### src/rtl/i_tree_pkg.sv
// Shared types and defaults for the isolation-tree anomaly detector front end.
package i_tree_pkg;

    localparam int unsigned SAMPLE_W_DEF = 8;
    localparam int unsigned WIN_LOG2_DEF = 3;

    typedef enum logic [1:0] {
        StIdle,
        StStart,
        StData,
        StStop
    } rx_state_t;

    typedef struct packed {
        logic [SAMPLE_W_DEF-1:0] mean;
        logic [SAMPLE_W_DEF-1:0] min_val;
        logic [SAMPLE_W_DEF-1:0] max_val;
        logic [SAMPLE_W_DEF-1:0] range_val;
    } feature_t;

endpackage

### src/rtl/serial_sample_rx.sv
// Oversampled serial frame receiver: 2-flop synchronizer, mid-bit sampling FSM,
// one-cycle sample_valid / frame_err strobes.
module serial_sample_rx
    import i_tree_pkg::*;
#(
    parameter int unsigned SAMPLE_W   = SAMPLE_W_DEF,
    parameter int unsigned BIT_CYCLES = 4
) (
    input  logic                clk,
    input  logic                rst_n,
    input  logic                sensor_in,
    output logic                sample_valid,
    output logic [SAMPLE_W-1:0] sample_data,
    output logic                frame_err
);

    localparam int unsigned CNT_W = (BIT_CYCLES > 2) ? $clog2(BIT_CYCLES) : 1;
    localparam int unsigned BIT_W = $clog2(SAMPLE_W + 1);
    localparam logic [CNT_W-1:0] HALF_LOAD = CNT_W'(BIT_CYCLES / 2 - 1);
    localparam logic [CNT_W-1:0] FULL_LOAD = CNT_W'(BIT_CYCLES - 1);
    localparam logic [BIT_W-1:0] LAST_BIT  = BIT_W'(SAMPLE_W - 1);

    logic [1:0]          sync_q;
    logic                s;
    rx_state_t           state_q, state_d;
    logic [CNT_W-1:0]    cnt_q, cnt_d;
    logic [BIT_W-1:0]    bit_q, bit_d;
    logic [SAMPLE_W-1:0] shift_q, shift_d;
    logic [SAMPLE_W-1:0] data_q, data_d;
    logic                valid_q, valid_d;
    logic                err_q, err_d;

    assign s = sync_q[1];

    always_comb begin
        state_d = state_q;
        cnt_d   = cnt_q;
        bit_d   = bit_q;
        shift_d = shift_q;
        data_d  = data_q;
        valid_d = 1'b0;
        err_d   = 1'b0;
        case (state_q)
            StIdle: begin
                if (!s) begin
                    state_d = StStart;
                    cnt_d   = HALF_LOAD;
                end
            end
            StStart: begin
                if (cnt_q == '0) begin
                    // A line back high at the start midpoint was only a glitch.
                    if (!s) begin
                        state_d = StData;
                        cnt_d   = FULL_LOAD;
                        bit_d   = '0;
                    end else begin
                        state_d = StIdle;
                    end
                end else begin
                    cnt_d = cnt_q - 1'b1;
                end
            end
            StData: begin
                if (cnt_q == '0) begin
                    shift_d = {s, shift_q[SAMPLE_W-1:1]};
                    cnt_d   = FULL_LOAD;
                    if (bit_q == LAST_BIT) begin
                        state_d = StStop;
                    end else begin
                        bit_d = bit_q + 1'b1;
                    end
                end else begin
                    cnt_d = cnt_q - 1'b1;
                end
            end
            StStop: begin
                if (cnt_q == '0) begin
                    if (s) begin
                        data_d  = shift_q;
                        valid_d = 1'b1;
                    end else begin
                        err_d = 1'b1;
                    end
                    state_d = StIdle;
                end else begin
                    cnt_d = cnt_q - 1'b1;
                end
            end
            default: state_d = StIdle;
        endcase
    end

    always_ff @(posedge clk or negedge rst_n) begin
        if (!rst_n) begin
            sync_q  <= 2'b11;
            state_q <= StIdle;
            cnt_q   <= '0;
            bit_q   <= '0;
            shift_q <= '0;
            data_q  <= '0;
            valid_q <= 1'b0;
            err_q   <= 1'b0;
        end else begin
            sync_q  <= {sync_q[0], sensor_in};
            state_q <= state_d;
            cnt_q   <= cnt_d;
            bit_q   <= bit_d;
            shift_q <= shift_d;
            data_q  <= data_d;
            valid_q <= valid_d;
            err_q   <= err_d;
        end
    end

    assign sample_valid = valid_q;
    assign sample_data  = data_q;
    assign frame_err    = err_q;

endmodule

### src/rtl/sensor_feature_frontend.sv
// Serial sensor front end: frame receiver plus a windowed mean/min/max/range
// accumulator feeding the isolation tree.
module sensor_feature_frontend
    import i_tree_pkg::*;
#(
    parameter int unsigned SAMPLE_W   = SAMPLE_W_DEF,
    parameter int unsigned WIN_LOG2   = WIN_LOG2_DEF,
    parameter int unsigned BIT_CYCLES = 4
) (
    input  logic                clk,
    input  logic                rst_n,
    input  logic                sensor_in,
    output logic                sample_valid,
    output logic [SAMPLE_W-1:0] sample_data,
    output logic                frame_err,
    output logic                feat_valid,
    output logic [SAMPLE_W-1:0] feat_mean,
    output logic [SAMPLE_W-1:0] feat_min,
    output logic [SAMPLE_W-1:0] feat_max,
    output logic [SAMPLE_W-1:0] feat_range
);

    localparam int unsigned SUM_W = SAMPLE_W + WIN_LOG2;

    serial_sample_rx #(
        .SAMPLE_W   (SAMPLE_W),
        .BIT_CYCLES (BIT_CYCLES)
    ) u_rx (
        .clk          (clk),
        .rst_n        (rst_n),
        .sensor_in    (sensor_in),
        .sample_valid (sample_valid),
        .sample_data  (sample_data),
        .frame_err    (frame_err)
    );

    logic [SUM_W-1:0]    sum_q, sum_next;
    logic [SAMPLE_W-1:0] min_q, min_next;
    logic [SAMPLE_W-1:0] max_q, max_next;
    logic [WIN_LOG2-1:0] cnt_q;
    logic                feat_valid_q;
    logic [SAMPLE_W-1:0] mean_q, fmin_q, fmax_q, frange_q;

    always_comb begin
        sum_next = sum_q + SUM_W'(sample_data);
        min_next = (sample_data < min_q) ? sample_data : min_q;
        max_next = (sample_data > max_q) ? sample_data : max_q;
    end

    always_ff @(posedge clk or negedge rst_n) begin
        if (!rst_n) begin
            sum_q        <= '0;
            min_q        <= '1;
            max_q        <= '0;
            cnt_q        <= '0;
            feat_valid_q <= 1'b0;
            mean_q       <= '0;
            fmin_q       <= '0;
            fmax_q       <= '0;
            frange_q     <= '0;
        end else begin
            feat_valid_q <= 1'b0;
            if (sample_valid) begin
                cnt_q <= cnt_q + 1'b1;
                if (cnt_q == '1) begin
                    // Window-closing sample: publish features, re-arm the running stats.
                    mean_q       <= sum_next[SUM_W-1:WIN_LOG2];
                    fmin_q       <= min_next;
                    fmax_q       <= max_next;
                    frange_q     <= max_next - min_next;
                    feat_valid_q <= 1'b1;
                    sum_q        <= '0;
                    min_q        <= '1;
                    max_q        <= '0;
                end else begin
                    sum_q <= sum_next;
                    min_q <= min_next;
                    max_q <= max_next;
                end
            end
        end
    end

    assign feat_valid = feat_valid_q;
    assign feat_mean  = mean_q;
    assign feat_min   = fmin_q;
    assign feat_max   = fmax_q;
    assign feat_range = frange_q;

endmodule
### config.mk
export PLATFORM = ihp-sg13g2
export DESIGN_NAME = sensor_feature_frontend
export DESIGN_NICKNAME = d
export VERILOG_FILES = /design/src/rtl/i_tree_pkg.sv /design/src/rtl/serial_sample_rx.sv /design/src/rtl/sensor_feature_frontend.sv
export SDC_FILE = /design/constraint.sdc
export NUM_CORES = 1
export LEC_CHECK = 0
export BUFFER_PORTS_ARGS = -buffer_cell sg13g2_buf_2
export CAP_MARGIN = 10
export CORE_MARGIN = 24
export CORE_UTILIZATION = 55
export CTS_CLUSTER_SIZE = 4
export DETAILED_ROUTE_END_ITERATION = 12
export GPL_TIMING_DRIVEN = 0
export PLACE_DENSITY = 0.82
export RECOVER_POWER = 100
export SKIP_CTS_REPAIR_TIMING = 1
export SLEW_MARGIN = 15
export SYNTH_ARGS = -nofsm -noshare
export SYNTH_HDL_FRONTEND = slang
export SYNTH_SLANG_ARGS = --single-unit
export TNS_END_PERCENT = 10
### constraint.sdc
create_clock -name clk -period 2.3 [get_ports clk]
set_input_delay 0.345 -clock clk [delete_from_list [all_inputs] [get_ports clk]]
set_output_delay 0.345 -clock clk [all_outputs]
set_load 0.01 [all_outputs]
Yosys cells after proc, flatten, opt, wreduce, memory -nomap -nowiden --
Cells that the tools add are included.
Word-level totals: register bits after elaboration 91, input bits 3, word-level logic and storage cells 77
Cells by class: add/sub/neg operators 5, order comparisons 2, equal/unequal tests 14, mux-type cells 30, reductions and logical operators 9
Operators by type and width (count):
- $mux 8 | 4
- $mux 2 | 10
- $mux 4 | 4
- $pmux 2 s4 | 2
- $add 11x8->11 | 1
- $mux 11 | 1
- $reduce_and 5->1 | 2
- $gt 8x8->1 | 1
- $lt 8x8->1 | 1
- $mux 1 | 8
- $ne 2x1->1 const B | 4
- $ne 2x2->1 const B | 4
- $pmux 4 s2 | 1
- $sub 8x8->8 | 1
- $reduce_and 3->1 | 2
- $add 4x1->4 const B | 1
- $eq 2x2->1 const B | 2
- $eq 4x3->1 const B | 1
- $logic_not 2->1 | 2
- $reduce_and 2->1 | 2
- $add 3x1->3 const B | 1
- $eq 3x3->1 const B | 1
- $ne 3x3->1 const B | 1
- $eq 2x1->1 const B | 1
- other kinds (2) | 2

Logic depth before layout (Yosys ltp) --
Gate-level depths: netlist of the first run.
word-level depth 4, depth in mapped cells 15, gate-level depth less buffers 11

Hierarchy --
A second synthesis of the first run with hierarchy kept.
Second synthesis, totals: cells, all modules 490, area, all modules 8503.1 um^2
Modules (own cells, without submodules):
- sensor_feature_frontend | instances 1, cells an instance 393, area an instance 6322.4 um^2, seq. area each 3086.3 um^2
- serial_sample_rx | instances 1, cells an instance 97, area an instance 2180.8 um^2, seq. area each 1371.7 um^2

Worst setup path before layout of the first run --
No wires, ideal clock.
path type register -> register, from reg u_rx.data_q[6] (netlist: u_rx.sample_data[6]), to reg frange_q[6] (netlist: feat_range[6]), library setup time 0.120 ns, arrival 1.823 ns, slack 0.358 ns, cell stages (with the launch flop) 14, buffers on the path 2, path through dfrbpq_1 > buf_16 > inv_8 > a221oi_1 > nand4_1 > buf_4 > and3_1 > a221oi_1 > a22oi_1 > nand3_1 > and4_2 > o21ai_1 > or4_1 > nand3_1
On the way: word-level cells in the longest chain between the ends 3, elaborated cells between the ends (all ways) 5, classes of those cells 1 x add/sub; 2 x order compare; 2 x mux
Ends and longest elaborated chain:
- start, declared | line serial_sample_rx.sv:29 | logic [SAMPLE_W-1:0] data_q, data_d;
- start signal, assigned | line serial_sample_rx.sv:110 | data_q <= data_d;
- $gt 8x8->1 / $lt 8x8->1 (equally long branches) | line sensor_feature_frontend.sv:47, sensor_feature_frontend.sv:46
- $mux 8 (on tied branches) | line sensor_feature_frontend.sv:47, sensor_feature_frontend.sv:46
- $sub 8x8->8 * | line sensor_feature_frontend.sv:70 | frange_q <= max_next - min_next;
- end signal, assigned | line sensor_feature_frontend.sv:70
- end, declared | line sensor_feature_frontend.sv:42 | logic [SAMPLE_W-1:0] mean_q, fmin_q, fmax_q, frange_q;
Mark *: on every way between the ends. The rest lies on a longest branch, timed or not. A chain may end at the register's enable or synchronous reset.

Worst setup path after layout of the first run --
from reg u_rx.data_q[1] (netlist: u_rx.sample_data[1]), to reg frange_q[6] (netlist: feat_range[6])
The elaborated chain is that of the path after synthesis.

==> results.md, run 1 <==
• 0.04 ns — clock slew at the register clock pins of the worst setup and hold paths
• 57.3% — initial standard-cell utilization of the core
• 99.3% — period utilization
• 1640 uW — reported net switching power
• 35 — Synth cell types
• 16,100 sq um — Placeable Area
• 27.5 microns — WL per Instance
• 0.409 uW — Lkg Pwr
• flip-flop — kind of start point of the critical path
• 574 — count of mapped cells out of synthesis
• 0 — Finish-stage setup viols
• 348 — DRC violation total after the first TritonRoute iteration
• 88.5% — Slew HR
• sensor_in — Hold Crit Start
• 2.51 ns — Worst Path Required
• 660 — Cell Count Post-Placement
• 29,800 microns — first-pass GRT wire length
• 2 — CTS max path bufs
• 46.8% — part of the total power dissipated in sequential elements
• 48.3% — part of the Yosys area used for sequential elements
• primary input to flip-flop — worst min-delay path class
• 0.289 ns — transition time at the pin with the least slew margin
• 178 microns — die height
• finished with violations — run status
• 19,300 microns — final wirelength
• 4 — total number of H-tree levels
• 9230 sq um — Syn Std Cell Area
• 3910 uW — Internal Dissipation
• 0 — total number of tap cells
• flip-flop — Critical Path Sink Type
• 10,600 sq um — final design area excluding fillers
• 2.50 ns — Worst EP arrival
• 6.72 — detailed-route vias per instance
• 0 — post-route antenna net violation count
• 0.121 ns — Hold Worst Slack
• 1 — pins over their fanout limit
• flip-flop to flip-flop — type of the worst setup path
• u_rx.sample_data[1] — Critical path origin
• 14.4% — Synth-to-Final Area Change
• 9.39% — layout cell share with drive strength beyond 1
• 0.33 ns — insertion delay to the later sink of the worst-skew pair
• 438 MHz — maximum operating frequency
• done — CTS tree
• fanout limit — violated checks
• 703 — total number of nets in the final design
• 0.02 ns — reg-to-reg slack, setup
• 0.514 — final RePlAce weighted congestion
• 65.5% — core occupancy in the finished layout
• 14,700 microns — dpl hpwl
• 17.0% — clock network fraction of total power
• 0 — antenna violations before repair
• 178 microns — horizontal die dimension
• 0 — number of max-slew violations in the final report
• sg13g2_dfrbpq_1 — predominant post-synthesis flop cell
• 0 — detailed-route DRC error count
• 5 — DRT Pass-1 Iters
• 703 — non-filler cells in the finished layout
• 33 — number of core rows
• 526 nW/um^2 — power per unit of standard cell area
• 8 — Critical Path Fanout Max
• 4,722 — via count
• 17 — maximum number of pins on one net before global-route repair
• 0 — number of hold-slack violations in the final timing report
• 45 — count of input and output buffers
• 0 — antenna diode count
• 2.28 ns — Period minus WS final
• 5640 uV — maximum VDD drop
• 577 — number of nets in the synthesized netlist
• 0 — Maximum Capacitance Violations
• 16.1 sq um — Avg Inst Size Synth
• 29.5% — switching power share of the total
• 0 — total gr overflow
• 5550 uW — final total power
• 9930 sq um — placement-stage cell area
• 4,498 — via count of the first global-routing pass
• 46 — number of top-level pins
• 91 — Seq cells post-synth
• 91 — Sink Count
• 1 — warnings from Yosys
• u_rx.sample_data[1] — Crit Reg-Reg Startpoint
• 31,500 sq um — Total Die Area
• 0.00861 ns — Setup Skew
• sg13g2_buf_4 — CTS Root Cell
• 8.25% — all-layer global routing usage
• 17 — CTS Buf Count
• 36.2% — part of the power in combinational logic
-- path summary, 6_finish.rpt --
check                                 end  cells after the start
hold / removal             u_rx.sync_q[0]                      2
setup / recovery            feat_range[6]                     17
min in group asynchronous   feat_range[2]                      2
setup reg to reg            feat_range[6]                     17
hold reg to reg            u_rx.sync_q[1]                      0
max in group asynchronous   feat_range[1]                      5
-- cells in the final DEF (no fill, tap or decap), drive strengths merged, types with 4 or more instances in the layout --
cell | synthesis | layout
or2 | 4 | 4
xor2 | 6 | 6
nor2 | 34 | 34
mux2 | 18 | 18
dfrbpq | 91 | 91
and3 | 6 | 6
inv | 37 | 42
a22oi | 18 | 18
a21oi | 26 | 26
nor2b | 14 | 14
nand3 | 11 | 11
and2 | 17 | 17
xnor2 | 25 | 25
a21o | 12 | 12
nor3 | 6 | 6
a221oi | 15 | 15
nand2b | 13 | 13
buf | 47 | 171
o21ai | 85 | 85
nand2 | 77 | 77
-- critical path: stages (launching register included) --
cell	delay [ns]
sg13g2_dfrbpq_2	0.19
sg13g2_buf_4	0.10
sg13g2_buf_8	0.09
sg13g2_xnor2_1	0.09
sg13g2_and3_1	0.14
sg13g2_nand4_1	0.13
sg13g2_buf_4	0.13
sg13g2_buf_1	0.08
sg13g2_buf_1	0.07
sg13g2_and3_1	0.09
sg13g2_a221oi_1	0.18
sg13g2_buf_2	0.15
sg13g2_nor2_1	0.06
sg13g2_a21oi_1	0.08
sg13g2_and4_2	0.22
sg13g2_o21ai_1	0.11
sg13g2_or4_1	0.23
sg13g2_nand3_1	0.04
-- stage by stage --
step	TNS, ns	setup WS, ns
detailed placement	-0.696	-0.240
finish	0	0.0155
floorplan	0	0.358
global placement	0	0.117
CTS	-0.815	-0.264
global route	-0.149	-0.0724
-- registers in the layout, indices dropped and copies added (netlist names), 2 cells and up --
name and flops:
cnt_q 3, feat_max 8, feat_mean 8, feat_min 8, feat_range 8, max_q 8
min_q 8, sum_q 11, u_rx.bit_q 4, u_rx.cnt_q 2, u_rx.sample_data 8, u_rx.shift_q 8
u_rx.state_q 2, u_rx.sync_q 2
-- cell families after synthesis --
logic type | share of synthesized area, %
mux | 3.54
compound gates | 17.0
buf+inv | 8.54
flops | 48.3
simple gates | 17.7
xor+xnor | 4.88
-- synth_stat cells, types with 2 or more instances --
master / n / area, sq um
sg13g2_dfrbpq_1: 91 / 4460
sg13g2_o21ai_1: 85 / 771
sg13g2_nand2_1: 76 / 552
sg13g2_inv_1: 34 / 185
sg13g2_nor2_1: 33 / 240
sg13g2_a21oi_1: 26 / 236
sg13g2_buf_1: 26 / 189
sg13g2_xnor2_1: 25 / 363
sg13g2_a22oi_1: 18 / 195
sg13g2_mux2_1: 18 / 327
sg13g2_and2_1: 17 / 154
sg13g2_a221oi_1: 15 / 218
sg13g2_nor2b_1: 14 / 127
sg13g2_nand2b_1: 13 / 118
sg13g2_a21o_1: 12 / 152
sg13g2_nand3_1: 11 / 99.8
sg13g2_buf_4: 9 / 131
sg13g2_buf_8: 7 / 165
sg13g2_and3_1: 6 / 76.2
sg13g2_nor3_1: 6 / 54.4
sg13g2_xor2_1: 6 / 87.1
sg13g2_buf_2: 4 / 36.3
sg13g2_or2_1: 4 / 36.3
sg13g2_nand4_1: 3 / 32.7
sg13g2_or3_1: 3 / 38.1
sg13g2_nand3b_1: 2 / 25.4
sg13g2_or4_1: 2 / 29.0
-- power by group through the flow --
| stage | logic [uW] | registers [uW] | clock network, uW |
|---|---|---|---|
| floorplan | 1330 | 2590 | 0 |
| global placement | 1640 | 2610 | 0 |
| detailed placement | 1760 | 2610 | 0 |
| CTS | 1770 | 2590 | 957 |
| global route | 2160 | 2620 | 1020 |
| finish | 2010 | 2600 | 942 |
-- routing by layer --
| layer | global-route usage, % | part of all wire [%] | wire length [microns] | up-vias |
|---|---|---|---|---|
| Metal3 | 12.6 | 43 | 8230 | 251 |
| Metal5 | 0 | 0.48 | 93 | - |
| Metal2 | 20.7 | 49 | 9450 | 2191 |
| Metal1 | - | - | - | 2269 |
| Metal4 | 0.763 | 8.0 | 1550 | 11 |
-- cell type report --
type / count / area, sq um
clock buffer: 17 / 392
multi-input combinational: 399 / 4010
buffer: 45 / 528
sequential: 91 / 4470
timing repair buffer: 109 / 902
clock inverter: 5 / 27.2
inverter: 37 / 221
fill: 806 / 5560
(Power assumes the default switching activity.)
==> run 2, diff against run 1 <==
Settings changed: ABC_CLOCK_PERIOD_IN_PS set to 2300, PLACE_DENSITY 0.82 to 0.88.
==> run 2 against run 1 <==
  * The run still ends with fanout limit unresolved
  * Non-clock buffer count down 2
  * Wire length down 2.0%
  * Via count is 3.3% lower
  * Flip-flop and latch count did not move
==> results.md, run 2 (synthesized netlist as in run 1, its figures left out) <==
• 4 — number of buffer and inverter instances along the worst setup path, -2
• 0.03 ns — clock slew at the register clock pins of the worst setup and hold paths, about the same
• 13.8% — Synth-to-Final Area Change
• sensor_in — Hold Crit Start
• 8 — Critical Path Fanout Max, unchanged
• 91 — Sink Count, unchanged
• 0 — antenna violations before repair, unchanged
• 17 — CTS Buf Count, unchanged
• 2.25 ns — Period minus WS final, -0.0356 ns
• 45 — count of input and output buffers, unchanged
• 701 — non-filler cells in the finished layout, -0.28%
• 31,500 sq um — Total Die Area, unchanged
• 701 — total number of nets in the final design, -0.28%
• 17 — maximum number of pins on one net before global-route repair, unchanged
• 18,900 microns — final wirelength, -2.0%
• -0.203 ns — post-placement worst setup slack, +0.0373 ns
• 16,100 sq um — Placeable Area, unchanged
• feat_range[6] — capture instance of the worst register-to-register path
• finished with violations — run status
• 46 — number of top-level pins, unchanged
• 5410 uW — final total power, -2.6%
• 659 — Cell Count Post-Placement, -0.15%
• flip-flop to flip-flop — type of the worst setup path
• 0.33 ns — insertion delay to the later sink of the worst-skew pair, about the same
• 14,900 microns — dpl hpwl, +1.4%
• 8.99% — layout cell share with drive strength beyond 1, -0.40 points
• 351 — DRC violation total after the first TritonRoute iteration, +0.86%
• 8.19% — all-layer global routing usage, -0.063 points
• 29,200 microns — first-pass GRT wire length, -2.1%
• 14 — reg2reg path depth, -3
• 0.117 ns — Hold Worst Slack, -0.00442 ns
• 0.547% — Metal4 track utilization from global routing, -0.22 points
• flip-flop — Critical Path Sink Type
• 10,500 sq um — final design area excluding fillers, -0.52%
• 1 — pins over their fanout limit, unchanged
• 0.413 uW — Lkg Pwr, +0.93%
• 0 — detailed-route DRC error count, unchanged
• 0 — antenna diode count, unchanged
• u_rx.sample_data[6] — Crit Reg-Reg Startpoint
• 118 x sg13g2_buf_1, 89 x sg13g2_dfrbpq_1, 85 x sg13g2_o21ai_1 — top library cells by usage in the layout, fill and taps aside
• 6.51 — detailed-route vias per instance, -3.1%
• 0 — Maximum Capacitance Violations, unchanged
• 4,564 — via count, -3.3%
• fanout limit — violated checks
• sg13g2_buf_1 — most common library cell in the layout ignoring fill and taps
• 0.0511 ns — final worst setup slack, +0.0356 ns
• 97.8% — period utilization, -1.5 points
• primary input to flip-flop — worst min-delay path class
• 57.3% — initial standard-cell utilization of the core, unchanged
• 0 — number of hold-slack violations in the final timing report, unchanged
• 2.51 ns — Worst Path Required, about the same
• 9920 sq um — placement-stage cell area, about the same
• 33 — number of core rows, unchanged
• buf_16 -> inv_8 -> a221oi_1 -> buf_1 -> nand4_1 -> buf_4 -> and3_1 -> a221oi_1 -> a22oi_1 -> nand3_1 -> and4_2 -> o21ai_1 -> or4_1 -> nand3_1 — crit path cell chain
• 89.0% — Slew HR, +0.49 points
• 4 — total number of H-tree levels, unchanged
• 0 — post-route antenna net violation count, unchanged
• 11 — number of flip-flops in the largest register, unchanged
• 0.24 ns — longest individual stage delay on the worst path, about the same
• 0 — total number of tap cells, unchanged
• 515 nW/um^2 — power per unit of standard cell area, -2.1%
• sg13g2_buf_4 — CTS Root Cell
• 0 — number of max-slew violations in the final report, unchanged
• 0.277 ns — transition time at the pin with the least slew margin, -0.0122 ns
• done — CTS tree
• 0 — Finish-stage setup viols, unchanged
• 4 — DRT Pass-1 Iters, -1
• Metal2 — busiest layer in global routing
• 0 — total gr overflow, unchanged
• 2 — cell count of the worst hold path, unchanged
• 6140 uV — maximum VDD drop, +8.8%
• sum_q — most flop-heavy register
• 21.3% — Metal2 Usage GRT, +0.63 points
• 178 microns — horizontal die dimension, unchanged
• simple AND/OR/NAND/NOR gates — kind of cell adding the most delay to the critical path
• sg13g2_a221oi_1 — Critical Path Slowest Stage Cell
• 27.0 microns — WL per Instance, -1.7%
• 12.0% — global routing usage on Metal3, -0.54 points
• yes — unrepaired setup endpoints after global routing
• flip-flop — kind of start point of the critical path
• 178 microns — die height, unchanged
• 2.46 ns — Worst EP arrival, -0.04 ns
• 445 MHz — maximum operating frequency, +1.6%
• 0.05 ns — reg-to-reg slack, setup, +0.04 ns
• u_rx.sync_q[0] — Hold EP
• 4,355 — via count of the first global-routing pass, -3.2%
• 0.00165 ns — Setup Skew, -0.00696 ns
• 2 — CTS max path bufs, unchanged
• 0.508 — final RePlAce weighted congestion, -1.2%
## run 2: worst max path at each step
stage / depth (start not counted) / slack, ns / end / startpoint
final: 14 / 0.05 / feat_range[6] / u_rx.sample_data[6]
after global routing: 15 / -0.05 / feat_range[7] / u_rx.sample_data[6]
after CTS: 15 / -0.23 / feat_range[6] / max_q[4]
after detailed placement: 16 / -0.20 / feat_range[6] / u_rx.sample_data[2]
after global placement: 13 / 0.15 / feat_range[6] / u_rx.sample_data[6]
after floorplan: 13 / 0.36 / feat_range[6] / u_rx.sample_data[6]
## run 2: final cells by class
| cell class | count | area, sq um |
|---|---|---|
| buffer | 47 | 566 |
| timing repair buffer | 105 | 833 |
| multi-input combinational | 399 | 3990 |
| clock inverter | 5 | 27.2 |
| sequential | 91 | 4460 |
| clock buffer | 17 | 392 |
| inverter | 37 | 223 |
| fill | 808 | 5610 |
## run 2: per-layer routing
| metal | part of all wire, % | up-vias | wire, microns |
|---|---|---|---|
| Metal3 | 43 | 202 | 8150 |
| Metal1 | - | 2271 | - |
| Metal2 | 50 | 2087 | 9460 |
| Metal5 | 0.15 | - | 28 |
| Metal4 | 6.9 | 4 | 1300 |
## run 2: where the power goes
group | switching [uW] | internal [uW]
Clock | 385 | 531
Sequential | 124 | 2470
Combinational | 1060 | 840
Total | 1570 | 3840
## run 2: worst register-to-register path, stage delays in order, from the launching register on
cell             delay (ns)
sg13g2_dfrbpq_1        0.22
sg13g2_buf_16          0.11
sg13g2_inv_8           0.03
sg13g2_a221oi_1        0.23
sg13g2_buf_1           0.13
sg13g2_nand4_1         0.11
sg13g2_buf_4           0.12
sg13g2_and3_1          0.10
sg13g2_a221oi_1        0.24
sg13g2_a22oi_1         0.18
sg13g2_nand3_1         0.10
sg13g2_and4_2          0.22
sg13g2_o21ai_1         0.09
sg13g2_or4_1           0.20
sg13g2_nand3_1         0.05
## run 2: metrics by stage
stage,setup TNS [ns],utilization [%]
5_1_grt,-0.134,65.2
6_report,0,65.2
4_1_cts,-0.695,64.2
3_5_place_dp,-0.529,61.6
3_3_place_gp,0,59.8
2_1_floorplan,0,-
